`src/rtl/fpu_wb_pkg.sv`:
```
// fpu_wb_pkg
// Shared definitions for the FPU Wishbone register block.
// Contents:
//   - Register byte offsets (A_OFS .. RM_OFS) within the 256-byte window.
//   - STATUS register bit positions.
//   - Launch FSM state encoding.
//   - One-hot FPU operation constants for op_o.
//   - byte_merge helper that applies a Wishbone byte-select write to a word.
package fpu_wb_pkg;

  localparam logic [7:0] A_OFS      = 8'h00;
  localparam logic [7:0] B_OFS      = 8'h04;
  localparam logic [7:0] C_OFS      = 8'h08;
  localparam logic [7:0] RESULT_OFS = 8'h0C;
  localparam logic [7:0] FLAGS_OFS  = 8'h10;
  localparam logic [7:0] STATUS_OFS = 8'h14;
  localparam logic [7:0] OP_OFS     = 8'h1C;
  localparam logic [7:0] IRQEN_OFS  = 8'h20;
  localparam logic [7:0] RM_OFS     = 8'h24;

  localparam int STAT_BUSY        = 0;
  localparam int STAT_DONE        = 1;
  localparam int STAT_ERR_OVERRUN = 2;
  localparam int STAT_ERR_TIMEOUT = 3;

  // Bit of the OP word that requests a launch; it is never stored.
  localparam int OP_VALID_BIT = 12;

  typedef enum logic [1:0] {
    LAUNCH_IDLE  = 2'd0,
    LAUNCH_ISSUE = 2'd1,
    LAUNCH_WAIT  = 2'd2
  } launch_state_e;

  localparam logic [11:0] OP_ADD    = 12'h001;
  localparam logic [11:0] OP_SUB    = 12'h002;
  localparam logic [11:0] OP_MUL    = 12'h004;
  localparam logic [11:0] OP_DIV    = 12'h008;
  localparam logic [11:0] OP_SQRT   = 12'h010;
  localparam logic [11:0] OP_FMADD  = 12'h020;
  localparam logic [11:0] OP_MIN    = 12'h040;
  localparam logic [11:0] OP_MAX    = 12'h080;
  localparam logic [11:0] OP_CMP    = 12'h100;
  localparam logic [11:0] OP_CVTFI  = 12'h200;
  localparam logic [11:0] OP_CVTIF  = 12'h400;
  localparam logic [11:0] OP_SGNJ   = 12'h800;

  // Replace only the bytes of cur whose select bit is set.
  function automatic logic [31:0] byte_merge(input logic [31:0] cur,
                                             input logic [31:0] wdat,
                                             input logic [3:0]  sel);
    logic [31:0] res;
    res = cur;
    for (int i = 0; i < 4; i++) begin
      if (sel[i]) res[8*i +: 8] = wdat[8*i +: 8];
    end
    return res;
  endfunction

endpackage

```
`src/rtl/fpu_wb_if.sv`:
```
// fpu_wb_if
// Wishbone classic slave bus as seen from the Caravel management core.
// Signals keep the wbs_* names of the Caravel user-project wrapper.
//   master modport: drives stb/cyc/we/sel/adr/dat_i, receives ack/dat_o
//   slave  modport: the register block side
interface fpu_wb_if;
  logic        wbs_stb_i;
  logic        wbs_cyc_i;
  logic        wbs_we_i;
  logic [3:0]  wbs_sel_i;
  logic [31:0] wbs_adr_i;
  logic [31:0] wbs_dat_i;
  logic        wbs_ack_o;
  logic [31:0] wbs_dat_o;

  modport master (
    output wbs_stb_i, wbs_cyc_i, wbs_we_i, wbs_sel_i, wbs_adr_i, wbs_dat_i,
    input  wbs_ack_o, wbs_dat_o
  );

  modport slave (
    input  wbs_stb_i, wbs_cyc_i, wbs_we_i, wbs_sel_i, wbs_adr_i, wbs_dat_i,
    output wbs_ack_o, wbs_dat_o
  );
endinterface

```
`src/rtl/fpu_wb_launch.sv`:
```
// fpu_wb_launch
// Launch sequencer for one FPU operation at a time, IDLE -> ISSUE -> WAIT -> IDLE.
// Also owns the STATUS bits and the reply timeout counter.
// Ports:
//   clk, rst        clock, synchronous active-high reset
//   op_launch_wr    accepted OP write carrying the valid bit
//   result_rd       accepted read of RESULT (clears done)
//   fpu_valid_i     FPU result valid
//   launch_accept   op_launch_wr taken as a new launch (comb, for operand snapshot)
//   result_capture  FPU reply accepted this cycle (comb, loads RESULT/FLAGS)
//   valid_o         one-cycle launch pulse to the FPU
//   busy, done, err_overrun, err_timeout   STATUS bits
module fpu_wb_launch
  import fpu_wb_pkg::*;
#(
  parameter int TIMEOUT_CYC = 255
) (
  input  logic clk,
  input  logic rst,
  input  logic op_launch_wr,
  input  logic result_rd,
  input  logic fpu_valid_i,
  output logic launch_accept,
  output logic result_capture,
  output logic valid_o,
  output logic busy,
  output logic done,
  output logic err_overrun,
  output logic err_timeout
);

  localparam int CNT_W = (TIMEOUT_CYC > 1) ? $clog2(TIMEOUT_CYC) : 1;
  localparam logic [CNT_W-1:0] CNT_LAST = CNT_W'(TIMEOUT_CYC - 1);

  launch_state_e    state;
  logic [CNT_W-1:0] timer;

  assign launch_accept  = op_launch_wr && (state == LAUNCH_IDLE);
  assign result_capture = fpu_valid_i && (state == LAUNCH_WAIT);

  // The status bits change on the edge entering ISSUE so they are already
  // valid while valid_o is high. A RESULT read clears done first, so a reply
  // landing in the same cycle still leaves done set.
  always_ff @(posedge clk) begin
    if (rst) begin
      state       <= LAUNCH_IDLE;
      timer       <= '0;
      valid_o     <= 1'b0;
      busy        <= 1'b0;
      done        <= 1'b0;
      err_overrun <= 1'b0;
      err_timeout <= 1'b0;
    end else begin
      valid_o <= 1'b0;
      if (result_rd) done <= 1'b0;
      case (state)
        LAUNCH_IDLE: begin
          if (launch_accept) begin
            state       <= LAUNCH_ISSUE;
            valid_o     <= 1'b1;
            busy        <= 1'b1;
            done        <= 1'b0;
            err_overrun <= 1'b0;
            err_timeout <= 1'b0;
          end
        end
        LAUNCH_ISSUE: begin
          state <= LAUNCH_WAIT;
          timer <= '0;
          if (op_launch_wr) err_overrun <= 1'b1;
        end
        LAUNCH_WAIT: begin
          if (op_launch_wr) err_overrun <= 1'b1;
          if (fpu_valid_i) begin
            done  <= 1'b1;
            busy  <= 1'b0;
            state <= LAUNCH_IDLE;
          end else if (timer == CNT_LAST) begin
            err_timeout <= 1'b1;
            busy        <= 1'b0;
            state       <= LAUNCH_IDLE;
          end else begin
            timer <= timer + 1'b1;
          end
        end
        default: state <= LAUNCH_IDLE;
      endcase
    end
  end

endmodule

```
`src/rtl/fpu_wb_regs.sv`:
```
// fpu_wb_regs
// Wishbone classic slave register file in front of the FPU core.
// Decodes A/B/C/RM/OP writes, launches one FPU op per OP write with bit 12
// set, and captures the FPU result and exception flags for readback.
// Ports:
//   wb_clk_i, wb_rst_i   clock, synchronous active-high reset
//   wbs                  Wishbone slave (fpu_wb_if.slave)
//   a_o, b_o, c_o        operands, snapshot taken at launch
//   op_o, rm_o           one-hot op and rounding mode, snapshot at launch
//   valid_o              one-cycle launch pulse
//   fpu_valid_i, fpu_result_i, fpu_flags_i   FPU reply
//   irq_o                completion interrupt
// Build option FPU_WB_IRQ_EN: adds the IRQEN register (offset 20) and drives
// irq_o = done & IRQEN[0]; otherwise irq_o is 0 and offset 20 is unmapped.
module fpu_wb_regs
  import fpu_wb_pkg::*;
#(
  parameter logic [31:0] BASE_ADR    = 32'h3000_0000,
  parameter int          TIMEOUT_CYC = 255
) (
  input  logic        wb_clk_i,
  input  logic        wb_rst_i,
  fpu_wb_if.slave     wbs,
  output logic [31:0] a_o,
  output logic [31:0] b_o,
  output logic [31:0] c_o,
  output logic [11:0] op_o,
  output logic [2:0]  rm_o,
  output logic        valid_o,
  input  logic        fpu_valid_i,
  input  logic [31:0] fpu_result_i,
  input  logic [4:0]  fpu_flags_i,
  output logic        irq_o
);

  logic [31:0] a_q, b_q, c_q, result_q;
  logic [11:0] op_q;
  logic [2:0]  rm_q;
  logic [4:0]  flags_q;
  logic        ack_q;
  logic [31:0] dat_q;
  logic [31:0] rd_data;
  logic        irqen_bit;

  logic        adr_hit, access, wr_en, rd_en;
  logic [7:0]  ofs;
  logic        wr_a, wr_b, wr_c, wr_op, wr_rm;
  logic [31:0] op_merged;
  logic [11:0] op_new;
  logic        op_valid_wr, result_rd;
  logic        launch_accept, result_capture;
  logic        busy, done, err_overrun, err_timeout;
  logic        unused_bits;

  // An access is taken only while ack is low, so acks are never back to back.
  assign adr_hit = (wbs.wbs_adr_i[31:8] == BASE_ADR[31:8]);
  assign ofs     = {wbs.wbs_adr_i[7:2], 2'b00};
  assign access  = wbs.wbs_stb_i & wbs.wbs_cyc_i & adr_hit & ~ack_q;
  assign wr_en   = access & wbs.wbs_we_i;
  assign rd_en   = access & ~wbs.wbs_we_i;

  assign wr_a  = wr_en && (ofs == A_OFS);
  assign wr_b  = wr_en && (ofs == B_OFS);
  assign wr_c  = wr_en && (ofs == C_OFS);
  assign wr_op = wr_en && (ofs == OP_OFS);
  assign wr_rm = wr_en && (ofs == RM_OFS);

  // The valid bit lives in byte 1, so it only counts when that byte is selected.
  assign op_merged   = byte_merge({20'b0, op_q}, wbs.wbs_dat_i, wbs.wbs_sel_i);
  assign op_new      = op_merged[11:0];
  assign op_valid_wr = wr_op & wbs.wbs_sel_i[1] & wbs.wbs_dat_i[OP_VALID_BIT];
  assign result_rd   = rd_en && (ofs == RESULT_OFS);

  assign unused_bits = ^{wbs.wbs_adr_i[1:0], op_merged[31:12]};

  assign wbs.wbs_ack_o = ack_q;
  assign wbs.wbs_dat_o = dat_q;

  fpu_wb_launch #(.TIMEOUT_CYC(TIMEOUT_CYC)) u_launch (
    .clk            (wb_clk_i),
    .rst            (wb_rst_i),
    .op_launch_wr   (op_valid_wr),
    .result_rd      (result_rd),
    .fpu_valid_i    (fpu_valid_i),
    .launch_accept  (launch_accept),
    .result_capture (result_capture),
    .valid_o        (valid_o),
    .busy           (busy),
    .done           (done),
    .err_overrun    (err_overrun),
    .err_timeout    (err_timeout)
  );

  // Register file. Operands and mode are snapshotted into the FPU-facing
  // outputs at launch, so writes made while busy never disturb the op in
  // flight. A valid OP write while busy is dropped entirely.
  always_ff @(posedge wb_clk_i) begin
    if (wb_rst_i) begin
      a_q      <= '0;
      b_q      <= '0;
      c_q      <= '0;
      op_q     <= '0;
      rm_q     <= '0;
      result_q <= '0;
      flags_q  <= '0;
      a_o      <= '0;
      b_o      <= '0;
      c_o      <= '0;
      op_o     <= '0;
      rm_o     <= '0;
    end else begin
      if (wr_a) a_q <= byte_merge(a_q, wbs.wbs_dat_i, wbs.wbs_sel_i);
      if (wr_b) b_q <= byte_merge(b_q, wbs.wbs_dat_i, wbs.wbs_sel_i);
      if (wr_c) c_q <= byte_merge(c_q, wbs.wbs_dat_i, wbs.wbs_sel_i);
      if (wr_rm && wbs.wbs_sel_i[0]) rm_q <= wbs.wbs_dat_i[2:0];
      if (wr_op && !(op_valid_wr && busy)) op_q <= op_new;
      if (launch_accept) begin
        a_o  <= a_q;
        b_o  <= b_q;
        c_o  <= c_q;
        rm_o <= rm_q;
        op_o <= op_new;
      end
      if (result_capture) begin
        result_q <= fpu_result_i;
        flags_q  <= fpu_flags_i;
      end
    end
  end

`ifdef FPU_WB_IRQ_EN
  logic irqen_q;

  // Interrupt enable; clearing it drops a pending irq immediately.
  always_ff @(posedge wb_clk_i) begin
    if (wb_rst_i) begin
      irqen_q <= 1'b0;
    end else if (wr_en && (ofs == IRQEN_OFS) && wbs.wbs_sel_i[0]) begin
      irqen_q <= wbs.wbs_dat_i[0];
    end
  end

  assign irqen_bit = irqen_q;
  assign irq_o     = done & irqen_q;
`else
  assign irqen_bit = 1'b0;
  assign irq_o     = 1'b0;
`endif

  // Read mux; the OP valid bit is not stored and therefore reads back 0.
  always_comb begin
    rd_data = '0;
    case (ofs)
      A_OFS:      rd_data = a_q;
      B_OFS:      rd_data = b_q;
      C_OFS:      rd_data = c_q;
      RESULT_OFS: rd_data = result_q;
      FLAGS_OFS:  rd_data = {27'b0, flags_q};
      STATUS_OFS: begin
        rd_data[STAT_BUSY]        = busy;
        rd_data[STAT_DONE]        = done;
        rd_data[STAT_ERR_OVERRUN] = err_overrun;
        rd_data[STAT_ERR_TIMEOUT] = err_timeout;
      end
      OP_OFS:     rd_data = {20'b0, op_q};
      IRQEN_OFS:  rd_data = {31'b0, irqen_bit};
      RM_OFS:     rd_data = {29'b0, rm_q};
      default:    rd_data = '0;
    endcase
  end

  // Ack and read data are registered together, one cycle after the access.
  always_ff @(posedge wb_clk_i) begin
    if (wb_rst_i) begin
      ack_q <= 1'b0;
      dat_q <= '0;
    end else begin
      ack_q <= access;
      dat_q <= rd_en ? rd_data : '0;
    end
  end

endmodule

```
`src/flat_wrapper.sv`:
```
// flat-port wrapper written by rule: the top's interface ports become plain ports
module fpu_wb_regs_flat import fpu_wb_pkg::*;
#(
  parameter logic [31:0] BASE_ADR    = 32'h3000_0000,
  parameter int          TIMEOUT_CYC = 255
)
  (wb_clk_i, wb_rst_i, a_o, b_o, c_o, op_o, rm_o, valid_o, fpu_valid_i, fpu_result_i, fpu_flags_i, irq_o, wbs_wbs_stb_i, wbs_wbs_cyc_i, wbs_wbs_we_i, wbs_wbs_sel_i, wbs_wbs_adr_i, wbs_wbs_dat_i, wbs_wbs_ack_o, wbs_wbs_dat_o);
  fpu_wb_if wbs_i ();
  input  logic wb_clk_i;
  input  logic wb_rst_i;
  output logic [31:0] a_o;
  output logic [31:0] b_o;
  output logic [31:0] c_o;
  output logic [11:0] op_o;
  output logic [2:0] rm_o;
  output logic valid_o;
  input  logic fpu_valid_i;
  input  logic [31:0] fpu_result_i;
  input  logic [4:0] fpu_flags_i;
  output logic irq_o;
  input wire logic [$bits(wbs_i.wbs_stb_i)-1:0] wbs_wbs_stb_i;
  input wire logic [$bits(wbs_i.wbs_cyc_i)-1:0] wbs_wbs_cyc_i;
  input wire logic [$bits(wbs_i.wbs_we_i)-1:0] wbs_wbs_we_i;
  input wire logic [$bits(wbs_i.wbs_sel_i)-1:0] wbs_wbs_sel_i;
  input wire logic [$bits(wbs_i.wbs_adr_i)-1:0] wbs_wbs_adr_i;
  input wire logic [$bits(wbs_i.wbs_dat_i)-1:0] wbs_wbs_dat_i;
  output wire logic [$bits(wbs_i.wbs_ack_o)-1:0] wbs_wbs_ack_o;
  output wire logic [$bits(wbs_i.wbs_dat_o)-1:0] wbs_wbs_dat_o;
  assign wbs_i.wbs_stb_i = wbs_wbs_stb_i;
  assign wbs_i.wbs_cyc_i = wbs_wbs_cyc_i;
  assign wbs_i.wbs_we_i = wbs_wbs_we_i;
  assign wbs_i.wbs_sel_i = wbs_wbs_sel_i;
  assign wbs_i.wbs_adr_i = wbs_wbs_adr_i;
  assign wbs_i.wbs_dat_i = wbs_wbs_dat_i;
  assign wbs_wbs_ack_o = wbs_i.wbs_ack_o;
  assign wbs_wbs_dat_o = wbs_i.wbs_dat_o;
  fpu_wb_regs #(.BASE_ADR(BASE_ADR), .TIMEOUT_CYC(TIMEOUT_CYC)) u_core (.wb_clk_i(wb_clk_i), .wb_rst_i(wb_rst_i), .wbs(wbs_i), .a_o(a_o), .b_o(b_o), .c_o(c_o), .op_o(op_o), .rm_o(rm_o), .valid_o(valid_o), .fpu_valid_i(fpu_valid_i), .fpu_result_i(fpu_result_i), .fpu_flags_i(fpu_flags_i), .irq_o(irq_o));
endmodule
```
`config.mk`:
```
export PLATFORM = ihp-sg13g2
export DESIGN_NAME = fpu_wb_regs_flat
export DESIGN_NICKNAME = d
export VERILOG_FILES = /design/src/rtl/fpu_wb_pkg.sv /design/src/rtl/fpu_wb_if.sv /design/src/rtl/fpu_wb_launch.sv /design/src/rtl/fpu_wb_regs.sv /design/src/flat_wrapper.sv
export SDC_FILE = /design/constraint.sdc
export NUM_CORES = 1
export LEC_CHECK = 0
export BUFFER_PORTS_ARGS = -buffer_cell sg13g2_buf_4
export CORE_UTILIZATION = 40
export CTS_CLUSTER_SIZE = 5
export DETAILED_ROUTE_END_ITERATION = 8
export GPL_TIMING_DRIVEN = 0
export PLACE_DENSITY = 0.71
export SLEW_MARGIN = 25
export SYNTH_ARGS = -nofsm -noshare
export SYNTH_HDL_FRONTEND = slang
export SYNTH_SLANG_ARGS = --single-unit
```
`constraint.sdc`:
```
create_clock -name wb_clk_i -period 1.8 [get_ports wb_clk_i]
set_input_delay 0.18 -clock wb_clk_i [delete_from_list [all_inputs] [get_ports wb_clk_i]]
set_output_delay 0.18 -clock wb_clk_i [all_outputs]
set_load 0.02 [all_outputs]
```
==> Yosys cells after proc, flatten, opt, wreduce, memory -nomap -nowiden <==
Cells that the tools add are included.
{ "totals": {"output_inout_bits": 146, "latch_bits": 0, "in_bits": 111, "rom_bits": 0, "ramBits": 0, "register_bits": 307, "word_cells": 122, "mem_count": 0} }
{ "op_classes": {"n_mul": 0, "bitwise": 11, "n_mux": 26, "div_mod_pow": 0, "shifts": 0, "add_sub_neg": 1, "n_eq_ne": 17, "n_lt_le_gt_ge": 0, "reduce_logical": 37} }
{ "ops": {"columns": ["op", "n"], "rows": [
  ["$pmux W28 S6", 1],
  ["$pmux W4 S8", 1],
  ["$reduce_and A2 Y1", 13],
  ["$eq A24 B22 Y1 const B", 1],
  ["$mux W8", 3],
  ["$eq A6 B3 Y1 const B", 3],
  ["$pmux W8 S2", 1],
  ["$eq A6 B2 Y1 const B", 2],
  ["$logic_and A1 B1 Y1", 11],
  ["$mux W1", 11],
  ["$reduce_and A3 Y1", 3],
  ["$add A8 B1 Y8 const B", 1],
  ["$eq A8 B8 Y1 const B", 1],
  ["$logic_not A8 Y1", 1],
  ["$pmux W1 S2", 4],
  ["$and A1 B1 Y1", 7],
  ["$eq A6 B1 Y1 const B", 1],
  ["$eq A6 B4 Y1 const B", 1],
  ["$mux W2", 3],
  ["$ne A2 B1 Y1 const B", 3],
  ["$pmux W2 S3", 1],
  ["$reduce_bool A2 Y1", 3],
  ["$reduce_or A2 Y1", 3],
  ["$mux W4", 1],
  ["8 further kinds", 12]
]} }

==> Logic depth before layout (Yosys ltp) <==
Gate-level depths: netlist (run 1).
{ "depth": {"depth_word": 10, "ltp_mapped": 10, "mapped_depth_nobuf": 5} }

==> Hierarchy <==
Synthesis (run 1) repeated with hierarchy kept, for this count alone.
{ "unflattened": {"cells_unflattened": 1416, "area_unflattened_um2": 25992.7} }
{ "modules_own_cells": {"columns": ["mod", "n_inst", "cells_per_inst", "area_each_um2", "seq_area_each_um2"], "rows": [
  ["fpu_wb_regs", 1, 1324, 24523.1, 14304.7],
  ["fpu_wb_launch", 1, 92, 1469.7, 734.8]
]} }

==> Worst setup path before layout (run 1) <==
No wires, ideal clock.
{ "synth_path": {"path_kind": "input to register", "from": "input wbs_wbs_adr_i[4]", "to": "register u_core.u_launch.busy", "n_path_buf": 5, "path_slack_ns": 0.445, "stages": 10, "setup_time_ns": 0.138, "t_arrival_ns": 1.217, "path_cell_list": "buf_8 > nor2b_2 > and4_1 > buf_8 > and4_1 > buf_2 > nand2_2 > buf_8 > buf_8 > a221oi_1"} }
{ "synth_between": {"elab_chain_len": 7} }
{ "synth_lines": {"columns": ["item", "line_no", "text"], "rows": [
  ["from (decl)", "flat_wrapper.sv:25", "input wire logic [$bits(wbs_i.wbs_adr_i)-1:0] wbs_wbs_adr_i;"],
  ["$eq A6 B3 Y1", "fpu_wb_regs.sv:65", "assign wr_op = wr_en && (ofs == OP_OFS);"],
  ["$logic_and A1 B1 Y1", "fpu_wb_regs.sv:65", null],
  ["$and A1 B1 Y1 (2 in series)", "fpu_wb_regs.sv:71", "assign op_valid_wr = wr_op & wbs.wbs_sel_i[1] & wbs.wbs_dat_i[OP_VALID_BIT];"],
  ["$logic_and A1 B1 Y1", "fpu_wb_launch.sv:38", "assign launch_accept = op_launch_wr && (state == LAUNCH_IDLE);"],
  ["$ne A2 B1 Y1 (no line)", null, null],
  ["$reduce_and A3 Y1 (no line)", null, null],
  ["to (signal assigned)", "fpu_wb_launch.sv:49", "busy <= 1'b0;"],
  ["to (signal assigned)", "fpu_wb_launch.sv:61", "busy <= 1'b1;"],
  ["to (signal assigned)", "fpu_wb_launch.sv:76", "busy <= 1'b0;"],
  ["to (decl)", "fpu_wb_launch.sv:26", "output logic busy,"]
]} }
Every way passes these cells.
A chain may end at the register's enable or synchronous reset.

==> Final worst setup path (run 1) <==
{ "layout_path": {"from": "input wbs_wbs_adr_i[5]", "to": "register u_core.b_o[1]"} }
{ "layout_between": {"elab_chain_len": 5} }
{ "layout_lines": {"columns": ["item", "line_no", "text"], "rows": [
  ["$eq A6 B3 Y1", "fpu_wb_regs.sv:65", null],
  ["$logic_and A1 B1 Y1", "fpu_wb_regs.sv:65", null],
  ["$and A1 B1 Y1 (2 in series)", "fpu_wb_regs.sv:71", null],
  ["$logic_and A1 B1 Y1", "fpu_wb_launch.sv:38", null],
  ["to (signal assigned)", "fpu_wb_regs.sv:119", "b_o <= b_q;"],
  ["to (decl)", "fpu_wb_regs.sv:25", "output logic [31:0] b_o,"]
]} }
Every way passes these cells.

==> results.py, run 1 <==
metrics = {
    "routing": {
        "drtIter0Drc": 633,
        "vias": 11584,
        "drc_errors": 0,
        "first_pass_iters": 5,
        "wl_metal4_um": 1557,
        "drt_wl_total_um": 71750,
        "metal2Wirelength_um": 37870,
        "avgRoutedWirePerCell_um": 34.71,
        "ant_nets": 0,
        "viasPerCell": 5.604,
        "wl_metal3_um": 32140,
    },
    "sta": {
        "drv_slew": 0,
        "skew_ps": 8.706,
        "setup_viol": 0,
        "finalHoldViolations": 0,
        "slew_headroom_pct": 84.11,
        "tightest_slew_ps": 398.4,
        "hold_ws_ps": 85.05,
        "drv_fanout": 1,
        "fmax_mhz": 571.8,
        "finalSetupTns_ps": 0,
        "rsz0062_at_grt": "false",
        "period_needed_ps": 1749,
        "period_share_pct": 97.15,
    },
    "logic_synthesis": {
        "synth_top_cell_by_area": "dfrbpq_1",
        "synth_area_leaders": "dfrbpq_1 57%, mux2_1 18%, nor2b_1 8.5%, a21oi_1 3.1%, nand2_1 2.9%",
        "yosys_register_bits": 307,
        "synth_warnings": 1,
        "synth_comb_area_leader": "multiplexers",
        "synth_common_cells": "307 x dfrbpq_1, 258 x mux2_1, 248 x nor2b_1",
        "ys_seq_area_share_pct": 56.64,
        "synth.distinct_cells": 33,
        "synthFlopType": "dfrbpq_1",
        "synth.most_common_cell": "dfrbpq_1",
        "yosysTopAreaCellShare_pct": 56.64,
        "synth_compound_area_share_pct": 5.647,
        "synth-simple-area-share_pct": 15.65,
        "netlist_area_um2": 26550,
        "synth_cells": 1314,
        "synth.area.mux_share_pct": 17.63,
        "synthXorXnorAreaFrac_pct": 0.3280,
        "syn_area_per_cell_um2": 20.21,
    },
    "final_layout": {
        "diodes": 0,
        "fin_nets": 2177,
        "synthToLayoutAreaGrowth_pct": 40.47,
        "final_cells": 2067,
        "regArea_um2": 15040,
        "fin_util_pct": 57.24,
        "drive_gt1_share_pct": 18.72,
        "fillers": 3321,
        "multi_input_area_um2": 10430,
    },
    "hold_path": {
        "worst_hold_path_type": "input port to register",
        "hold_depth": 3,
    },
    "critical_path": {
        "critPathArrivalTime_ps": 2020,
        "worstSetupPathType": "input port to register",
        "rr_worst_depth": 11,
        "start_kind": "input port",
        "cp-end-kind": "register",
        "cp.required_ps": 2070,
        "worstPathMaxFanout": 8,
    },
    "grt": {
        "antenna_found_initial": 0,
        "grt_busiest_layer": "Metal2",
        "grtUsagemetal3_pct": 17.87,
        "grt_pass1_vias": 12451,
        "metal4_usage_pct": 0.09479,
        "grt_usage_pct": 10.92,
        "grt_max_degree": 17,
        "grt_pass1_wl_um": 102900,
        "grt_use_metal2_pct": 26.44,
        "gr-total-overflow": 0,
    },
    "cts": {
        "cts_sinks": 307,
        "cts_root_buffer": "buf_8",
        "clk_pin_slew_ps": 20,
        "clockBufferDepth": 3,
        "htree_levels": 4,
        "cts_tree": "built",
        "clk_latency_ps": 390,
        "numCtsBuffers": 79,
    },
    "placed_design": {
        "place_inst": 1947,
        "io_buffers": 244,
        "gp_congestion": 0.5323,
        "dp_hpwl_um": 57920,
    },
    "pwr": {
        "p_sw_uw": 2919,
        "p_int_uw": 16000,
        "switching_share_pct": 15.43,
        "ir_drop_v": 0.01360,
        "p_clk_share_pct": 48.1,
        "power_frac_seq_pct": 48.9,
        "combPwrFrac_pct": 3.0,
        "leakage_uw": 2.045,
        "powerDensity_nw_per_um2": 507.3,
        "total_power_uw": 18920,
    },
    "floorplanning": {
        "dieArea_um2": 85640,
        "row_count": 67,
        "ios": 257,
        "taps": 0,
        "start_util_pct": 40.75,
        "die_h_um": 292.6,
        "die_w_um": 292.6,
        "coreArea_um2": 65160,
    },
    "run": {
        "cap_viol_max_count": 0,
    },
    "run_status": {
        "violations": "fanout limit",
        "status": "complete, but fails checks",
    },
}
[repair_timing]
item,in CTS,in global routing
resized for setup,19,7
hold buffers,37,0
setup buffers,1,0
gates cloned,0,0
setup endpoints to repair,123,98
pin swaps,2,3
endpoints found under the hold margin,37,0
[area by class of cell]
type | count | area share [%]
plain buffers | 108 | 2.812
clock buffers | 82 | 9.856
inverters | 6 | 0.08757
multi-input cells | 891 | 27.98
flip-flops and latches | 307 | 40.32
tie cells | 308 | 5.993
repair buffers | 365 | 12.95
[final timing paths]
kind / endpoint / from / slack (ps)
setup / recovery: u_core.b_o[1] / wbs_wbs_adr_i[5] / 50
hold / removal: u_core.a_q[21] / wbs_wbs_dat_i[21] / 90
setup reg to reg: u_core.op_o[4] / u_core.wbs.wbs_ack_o / 100
hold reg to reg: u_core.wbs.wbs_dat_o[23] / u_core.b_q[23] / 280
[sequential cells by signal (all words and copies together), names as in the netlist, 2 cells and up]
signal,count
u_core.a_o,32
u_core.a_q,32
u_core.b_o,32
u_core.b_q,32
u_core.c_o,32
u_core.c_q,32
u_core.result_q,32
u_core.wbs.wbs_dat_o,32
u_core.op_o,12
u_core.op_q,12
u_core.u_launch.timer,8
u_core.flags_q,5
u_core.rm_o,3
u_core.rm_q,3
u_core.u_launch.state,2
[per-layer routing]
layer	vias up	part of all wire, %
Metal1	5938	-
Metal2	5412	53
Metal3	222	45
Metal4	12	2.2
Metal5	-	0.26
[metrics by stage]
step	cell area, um^2	setup slack [ps]
2_1_floorplan	28770	444.9
3_3_place_gp	32310	73.18
3_5_place_dp	32920	-584.3
4_1_cts	37270	1.811
5_1_grt	37300	3.844
6_report	37300	51.24
[placed cells by master (no fill, tap or decap)]
cell and instances:
a21oi_1 92, tielo 1, o21ai_1 21, buf_16 80
and3_1 8, nand2b_1 5, a21o_1 2, and4_1 4
nand3b_1 1, dfrbpq_1 307, xor2_1 4, xnor2_1 2
a22oi_1 32, buf_8 12, buf_2 29, mux2_1 258
nor2b_2 1, buf_1 136, nand4_1 17, nor2_1 34
nand3_1 18, nor4_1 8, dlygate4sd3_1 37, tiehi 307
buf_4 261, nor4_2 1, nand2_1 105, a221oi_1 7
or2_1 2, and2_1 11, nand2_2 1, nor2_2 2
inv_1 6, nor3_1 6, nor2b_1 248, or4_1 1
[worst max-delay path: stages]
cell and delay, ps:
buf_4 60, buf_1 140, nor2b_2 80, and4_1 200
buf_8 90, buf_1 160, and4_1 180, buf_2 130
nand2_2 110, buf_8 100, buf_4 120, buf_8 110
buf_2 160, mux2_1 180
[kinds of logic (layout without fill, tap and decap cells)]
logic type | Yosys count | in the layout
buffers and inverters | 114 | 561
xor gates and xnor gates | 6 | 6
DFF | 307 | 307
AOI/OAI and AO/OA | 154 | 154
and+or+nand+nor | 473 | 473
muxes | 258 | 258
other | 2 | 308
[power groups by stage]
stage / clock, uW / combinational, uW / sequential (uW)
floorplan: 0 / 224 / 9320
global placement: 0 / 454 / 9320
detailed placement: 0 / 493 / 9320
CTS: 9120 / 547 / 9250
global route: 9430 / 610 / 9250
finish: 9110 / 561 / 9250
Power figures use the tool's default switching activity.
==> run 2, diff against run 1 <==
--- a/config.mk
+++ b/config.mk
@@ -7,6 +7,7 @@
 export LEC_CHECK = 0
 export BUFFER_PORTS_ARGS = -buffer_cell sg13g2_buf_4
 export CORE_UTILIZATION = 40
+export CTS_BUF_LIST = sg13g2_buf_16
 export CTS_CLUSTER_SIZE = 5
 export DETAILED_ROUTE_END_ITERATION = 8
 export GPL_TIMING_DRIVEN = 0
==> run 2 against run 1 <==
Global-route usage barely moved; hold slack got worse by 38 ps; the flow still finishes with violations (fanout limit); utilization fell by 0.53 points; highest routed layer unchanged; clock skew up 5.8 ps.
==> results.py, run 2 (synthesis results as in run 1) <==
metrics = {
    "run_status": {
        "status": "complete, but fails checks",
        "violations": "fanout limit",
    },
    "floorplanning": {
        "die_w_um": 292.6,
        "start_util_pct": 40.75,
        "row_count": 67,
        "die_h_um": 292.6,
        "ios": 257,
        "taps": 0,
        "dieArea_um2": 85640,
        "coreArea_um2": 65160,
    },
    "critical_path": {
        "cp-end-kind": "register",
        "start_kind": "input port",
        "worstPathMaxFanout": 8,
        "critPathArrivalTime_ps": 1920,
        "worstSetupPathType": "input port to register",
        "cp.required_ps": 1970,
    },
    "sta": {
        "drv_fanout": 1,
        "rsz0062_at_grt": "false",
        "setup_ws_ps": 49.47,
        "tightest_slew_ps": 412.5,
        "setup_viol": 0,
        "period_needed_ps": 1751,
        "fmax_mhz": 571.3,
        "period_share_pct": 97.25,
        "slew_headroom_pct": 83.55,
        "finalSetupTns_ps": 0,
        "finalHoldViolations": 0,
        "skew_ps": 14.47,
        "drv_slew": 0,
    },
    "final_layout": {
        "drive_gt1_share_pct": 18.97,
        "fin_nets": 2155,
        "stdcell_area_um2": 36950,
        "fillers": 3351,
        "diodes": 0,
        "fin_util_pct": 56.71,
        "synthToLayoutAreaGrowth_pct": 39.16,
        "layout_common_cells": "307 x dfrbpq_1, 307 x tiehi, 261 x buf_4",
    },
    "routing": {
        "drt_wl_total_um": 71440,
        "drc_errors": 0,
        "viasPerCell": 5.632,
        "avgRoutedWirePerCell_um": 34.93,
        "ant_nets": 0,
        "drtIter0Drc": 574,
        "first_pass_iters": 4,
        "vias": 11517,
    },
    "placed_design": {
        "dp_hpwl_um": 57920,
        "post_dp_cell_area_um2": 32920,
        "gp_congestion": 0.5323,
        "pre_cts_slack_ps": -584.3,
        "io_buffers": 244,
    },
    "pwr": {
        "total_power_uw": 18900,
        "leakage_uw": 2.058,
        "powerDensity_nw_per_um2": 511.6,
        "ir_drop_v": 0.01456,
    },
    "grt": {
        "grt_pass1_wl_um": 102100,
        "gr-total-overflow": 0,
        "antenna_found_initial": 0,
        "grt_max_degree": 17,
        "grt_pass1_vias": 12305,
        "grt_usage_pct": 10.87,
    },
    "cts": {
        "clockBufferDepth": 3,
        "numCtsBuffers": 79,
        "cts_sinks": 307,
        "clk_pin_slew_ps": 20,
        "clk_latency_ps": 310,
        "cts_root_buffer": "buf_16",
        "htree_levels": 4,
        "cts_tree": "built",
    },
    "run": {
        "cap_viol_max_count": 0,
    },
    "hold_path": {
        "worst_hold_path_type": "input port to register",
    },
}
run 2: path summary, 6_finish.rpt:
check / end / slack (ps) / cells after the start / start
worst max-delay path: u_core.wbs.wbs_dat_o[28] / 50 / 10 / wbs_wbs_adr_i[2]
worst min-delay path: u_core.flags_q[2] / 50 / 3 / fpu_flags_i[2]
worst max register to register: u_core.op_o[4] / 120 / 11 / u_core.wbs.wbs_ack_o
worst min register to register: u_core.wbs.wbs_dat_o[23] / 280 / 2 / u_core.b_q[23]
run 2: cell type report:
class                   count  area, um^2  area share [%]
flip-flops and latches    307       15040           40.70
multi-input cells         891       10430           28.24
plain buffers             108        1049           2.838
repair buffers            343        4473           12.10
tie cells                 308        2235           6.050
inverters                   6       32.66         0.08839
clock inverters             1       10.89         0.02946
clock buffers              81        3674           9.944
run 2: critical path, cell delays in order:
cell and delay, ps:
buf_2 70, buf_1 140, or4_1 250, nor2_2 170, buf_2 180, buf_1 260, buf_1 170, buf_1 270
a22oi_1 120, a21oi_1 120
run 2: what timing repair did:
action | 4_1_cts | 5_1_grt
hold buffers | 8 | 7
setup endpoints to repair | 123 | 86
setup buffers | 1 | 0
gates resized for setup | 21 | 6
hold endpoints to repair | 8 | 7
pin swaps | 2 | 3
run 2: per-layer routing:
layer / GRT usage (%) / wire, um / up-vias
Metal1: - / - / 5896
Metal2: 26.22 / 37640 / 5382
Metal3: 17.92 / 32230 / 231
Metal4: 0.09479 / 1517 / 8
Metal5: 0 / 50 / -
run 2: metrics by stage:
step	std cells	hold WS [ps]
after global placement	1864	273.9
after floorplan	1620	264.9
after CTS	2038	0.4280
final	2045	46.93
after global routing	2045	1.965
after detailed placement	1947	281.3
run 2: power by group:
part / switching [uW] / internal, uW / total, uW
Combinational: 324 / 206 / 530
Sequential: 0.000000250 / 9250 / 9250
Clock: 2600 / 6520 / 9120
==> run 3, diff against run 2 <==
--- a/config.mk
+++ b/config.mk
@@ -6,12 +6,12 @@
 export NUM_CORES = 1
 export LEC_CHECK = 0
 export BUFFER_PORTS_ARGS = -buffer_cell sg13g2_buf_4
-export CORE_UTILIZATION = 40
+export CORE_UTILIZATION = 57
 export CTS_BUF_LIST = sg13g2_buf_16
 export CTS_CLUSTER_SIZE = 5
 export DETAILED_ROUTE_END_ITERATION = 8
 export GPL_TIMING_DRIVEN = 0
-export PLACE_DENSITY = 0.71
+export PLACE_DENSITY = 0.93
 export SLEW_MARGIN = 25
 export SYNTH_ARGS = -nofsm -noshare
 export SYNTH_HDL_FRONTEND = slang
==> run 3 against run 2 <==
The run still ends with fanout limit unresolved; sequential power about the same; via count increased by 13%; largest power group unchanged; non-clock buffer count decreased by 14; clock skew decreased by 5.8 ps; utilization increased by 24 points; cell area decreased by 0.67%; setup slack got worse by 10 ps; sequential cell count unchanged; first-iteration DRC count increased by 130%.
==> results.py, run 3 (synthesis results as in run 1) <==
metrics = {
    "run_status": {
        "status": "complete, but fails checks",
        "violations": "fanout limit",
    },
    "final_layout": {
        "synthToLayoutAreaGrowth_pct": 38.22,
        "multi_input_area_um2": 10430,
        "regArea_um2": 15040,
        "diodes": 0,
        "layout_common_cells": "307 x dfrbpq_1, 307 x tiehi, 258 x mux2_1",
        "fin_nets": 2141,
        "stdcell_area_um2": 36700,
        "drive_gt1_share_pct": 19.30,
        "fillers": 1475,
    },
    "floorplanning": {
        "taps": 0,
        "start_util_pct": 58.20,
        "row_count": 56,
        "coreArea_um2": 45620,
        "die_w_um": 250.8,
        "ios": 257,
        "dieArea_um2": 62920,
        "die_h_um": 250.8,
    },
    "sta": {
        "drv_fanout": 1,
        "tightest_slew_ps": 445.9,
        "drv_slew": 0,
        "finalHoldViolations": 0,
        "fmax_mhz": 567.9,
        "period_needed_ps": 1761,
        "skew_ps": 8.668,
        "rsz0062_at_grt": "false",
        "slew_headroom_pct": 82.22,
        "hold_ws_ps": 48.92,
        "setup_viol": 0,
        "setup_ws_ps": 39.22,
        "period_share_pct": 97.82,
    },
    "run": {
        "cap_viol_max_count": 0,
    },
    "critical_path": {
        "worstSetupPathType": "input port to register",
        "worstPathMaxFanout": 8,
        "cp.required_ps": 1950,
        "start_kind": "input port",
        "critPathArrivalTime_ps": 1910,
        "cp-end-kind": "register",
    },
    "placed_design": {
        "io_buffers": 244,
        "dp_hpwl_um": 55650,
        "gp_congestion": 0.5349,
        "pre_cts_slack_ps": -578.2,
        "post_dp_cell_area_um2": 32920,
    },
    "routing": {
        "drc_errors": 0,
        "viasPerCell": 6.417,
        "drtIter0Drc": 1324,
        "wl_metal3_um": 30830,
        "wl_metal4_um": 7663,
        "metal2Wirelength_um": 38360,
        "vias": 13033,
        "ant_nets": 0,
        "first_pass_iters": 5,
        "avgRoutedWirePerCell_um": 38.01,
        "drt_wl_total_um": 77190,
    },
    "grt": {
        "grt_usage_pct": 15.91,
        "grt_max_degree": 17,
        "gr-total-overflow": 0,
        "grt_pass1_wl_um": 109700,
        "antenna_found_initial": 0,
        "grt_pass1_vias": 12630,
    },
    "pwr": {
        "powerDensity_nw_per_um2": 516.3,
        "total_power_uw": 18950,
        "ir_drop_v": 0.007227,
        "leakage_uw": 0.9177,
    },
    "cts": {
        "cts_tree": "built",
        "cts_root_buffer": "buf_16",
        "clk_pin_slew_ps": 20,
        "htree_levels": 4,
        "numCtsBuffers": 79,
        "cts_sinks": 307,
        "clockBufferDepth": 3,
        "clk_latency_ps": 310,
    },
    "hold_path": {
        "worst_hold_path_type": "input port to register",
    },
}
-- run 3: metal layers --
| metal | up-vias | GRT usage, % | share of wire (%) |
|---|---|---|---|
| Metal5 | - | 0.1056 | 0.43 |
| Metal4 | 37 | 2.168 | 9.9 |
| Metal3 | 885 | 22.71 | 40 |
| Metal2 | 6223 | 40.68 | 50 |
| Metal1 | 5888 | - | - |
-- run 3: final cells by class --
class                           count  share of cell area, %
Tie cell                          308                  6.091
Timing Repair Buffer              329                  11.50
Clock buffer                       81                  10.01
Sequential cell                   307                  40.98
Inverter                            6                0.08899
Multi-Input combinational cell    891                  28.43
Buffer                            108                  2.867
Clock inverter                      1                0.02966
-- run 3: stage by stage --
step / utilization, % / std cells / setup TNS (ps)
2_1_floorplan: - / 1620 / 0
3_3_place_gp: 70.83 / 1864 / 0
3_5_place_dp: 72.15 / 1947 / -47760
4_1_cts: 80.33 / 2029 / 0
5_1_grt: 80.44 / 2031 / 0
6_report: 80.44 / 2031 / 0
-- run 3: where the power goes --
group	internal, uW	switching (uW)	total (uW)
sequential	9250	0.000000264	9250
clock	6520	2650	9170
combinational	189	337	527
total	16000	2990	18900
-- run 3: critical path, stage by stage --
cell	delay [ps]
buf_4	70
buf_2	110
nor2b_2	70
and4_1	190
buf_8	90
buf_2	130
and4_1	170
buf_2	120
nand2_2	120
buf_8	110
buf_4	120
buf_8	110
buf_2	140
a221oi_1	190
-- run 3: worst paths after layout --
kind | depth (start not counted) | from | end | slack [ps]
max | 14 | wbs_wbs_adr_i[5] | u_core.u_launch.busy | 40
min | 3 | fpu_result_i[3] | u_core.result_q[3] | 50
max reg2reg | 10 | u_core.wbs.wbs_ack_o | u_core.c_q[19] | 110
min reg2reg | 2 | u_core.b_q[23] | u_core.wbs.wbs_dat_o[23] | 300
-- run 3: timing repair --
| item | in CTS | in global routing |
|---|---|---|
| pin swaps | 1 | 2 |
| gates resized for setup | 18 | 11 |
| hold buffers | 0 | 0 |
| setup endpoints to repair | 125 | 104 |
| setup buffers | 0 | 2 |
| gates cloned | 0 | 0 |
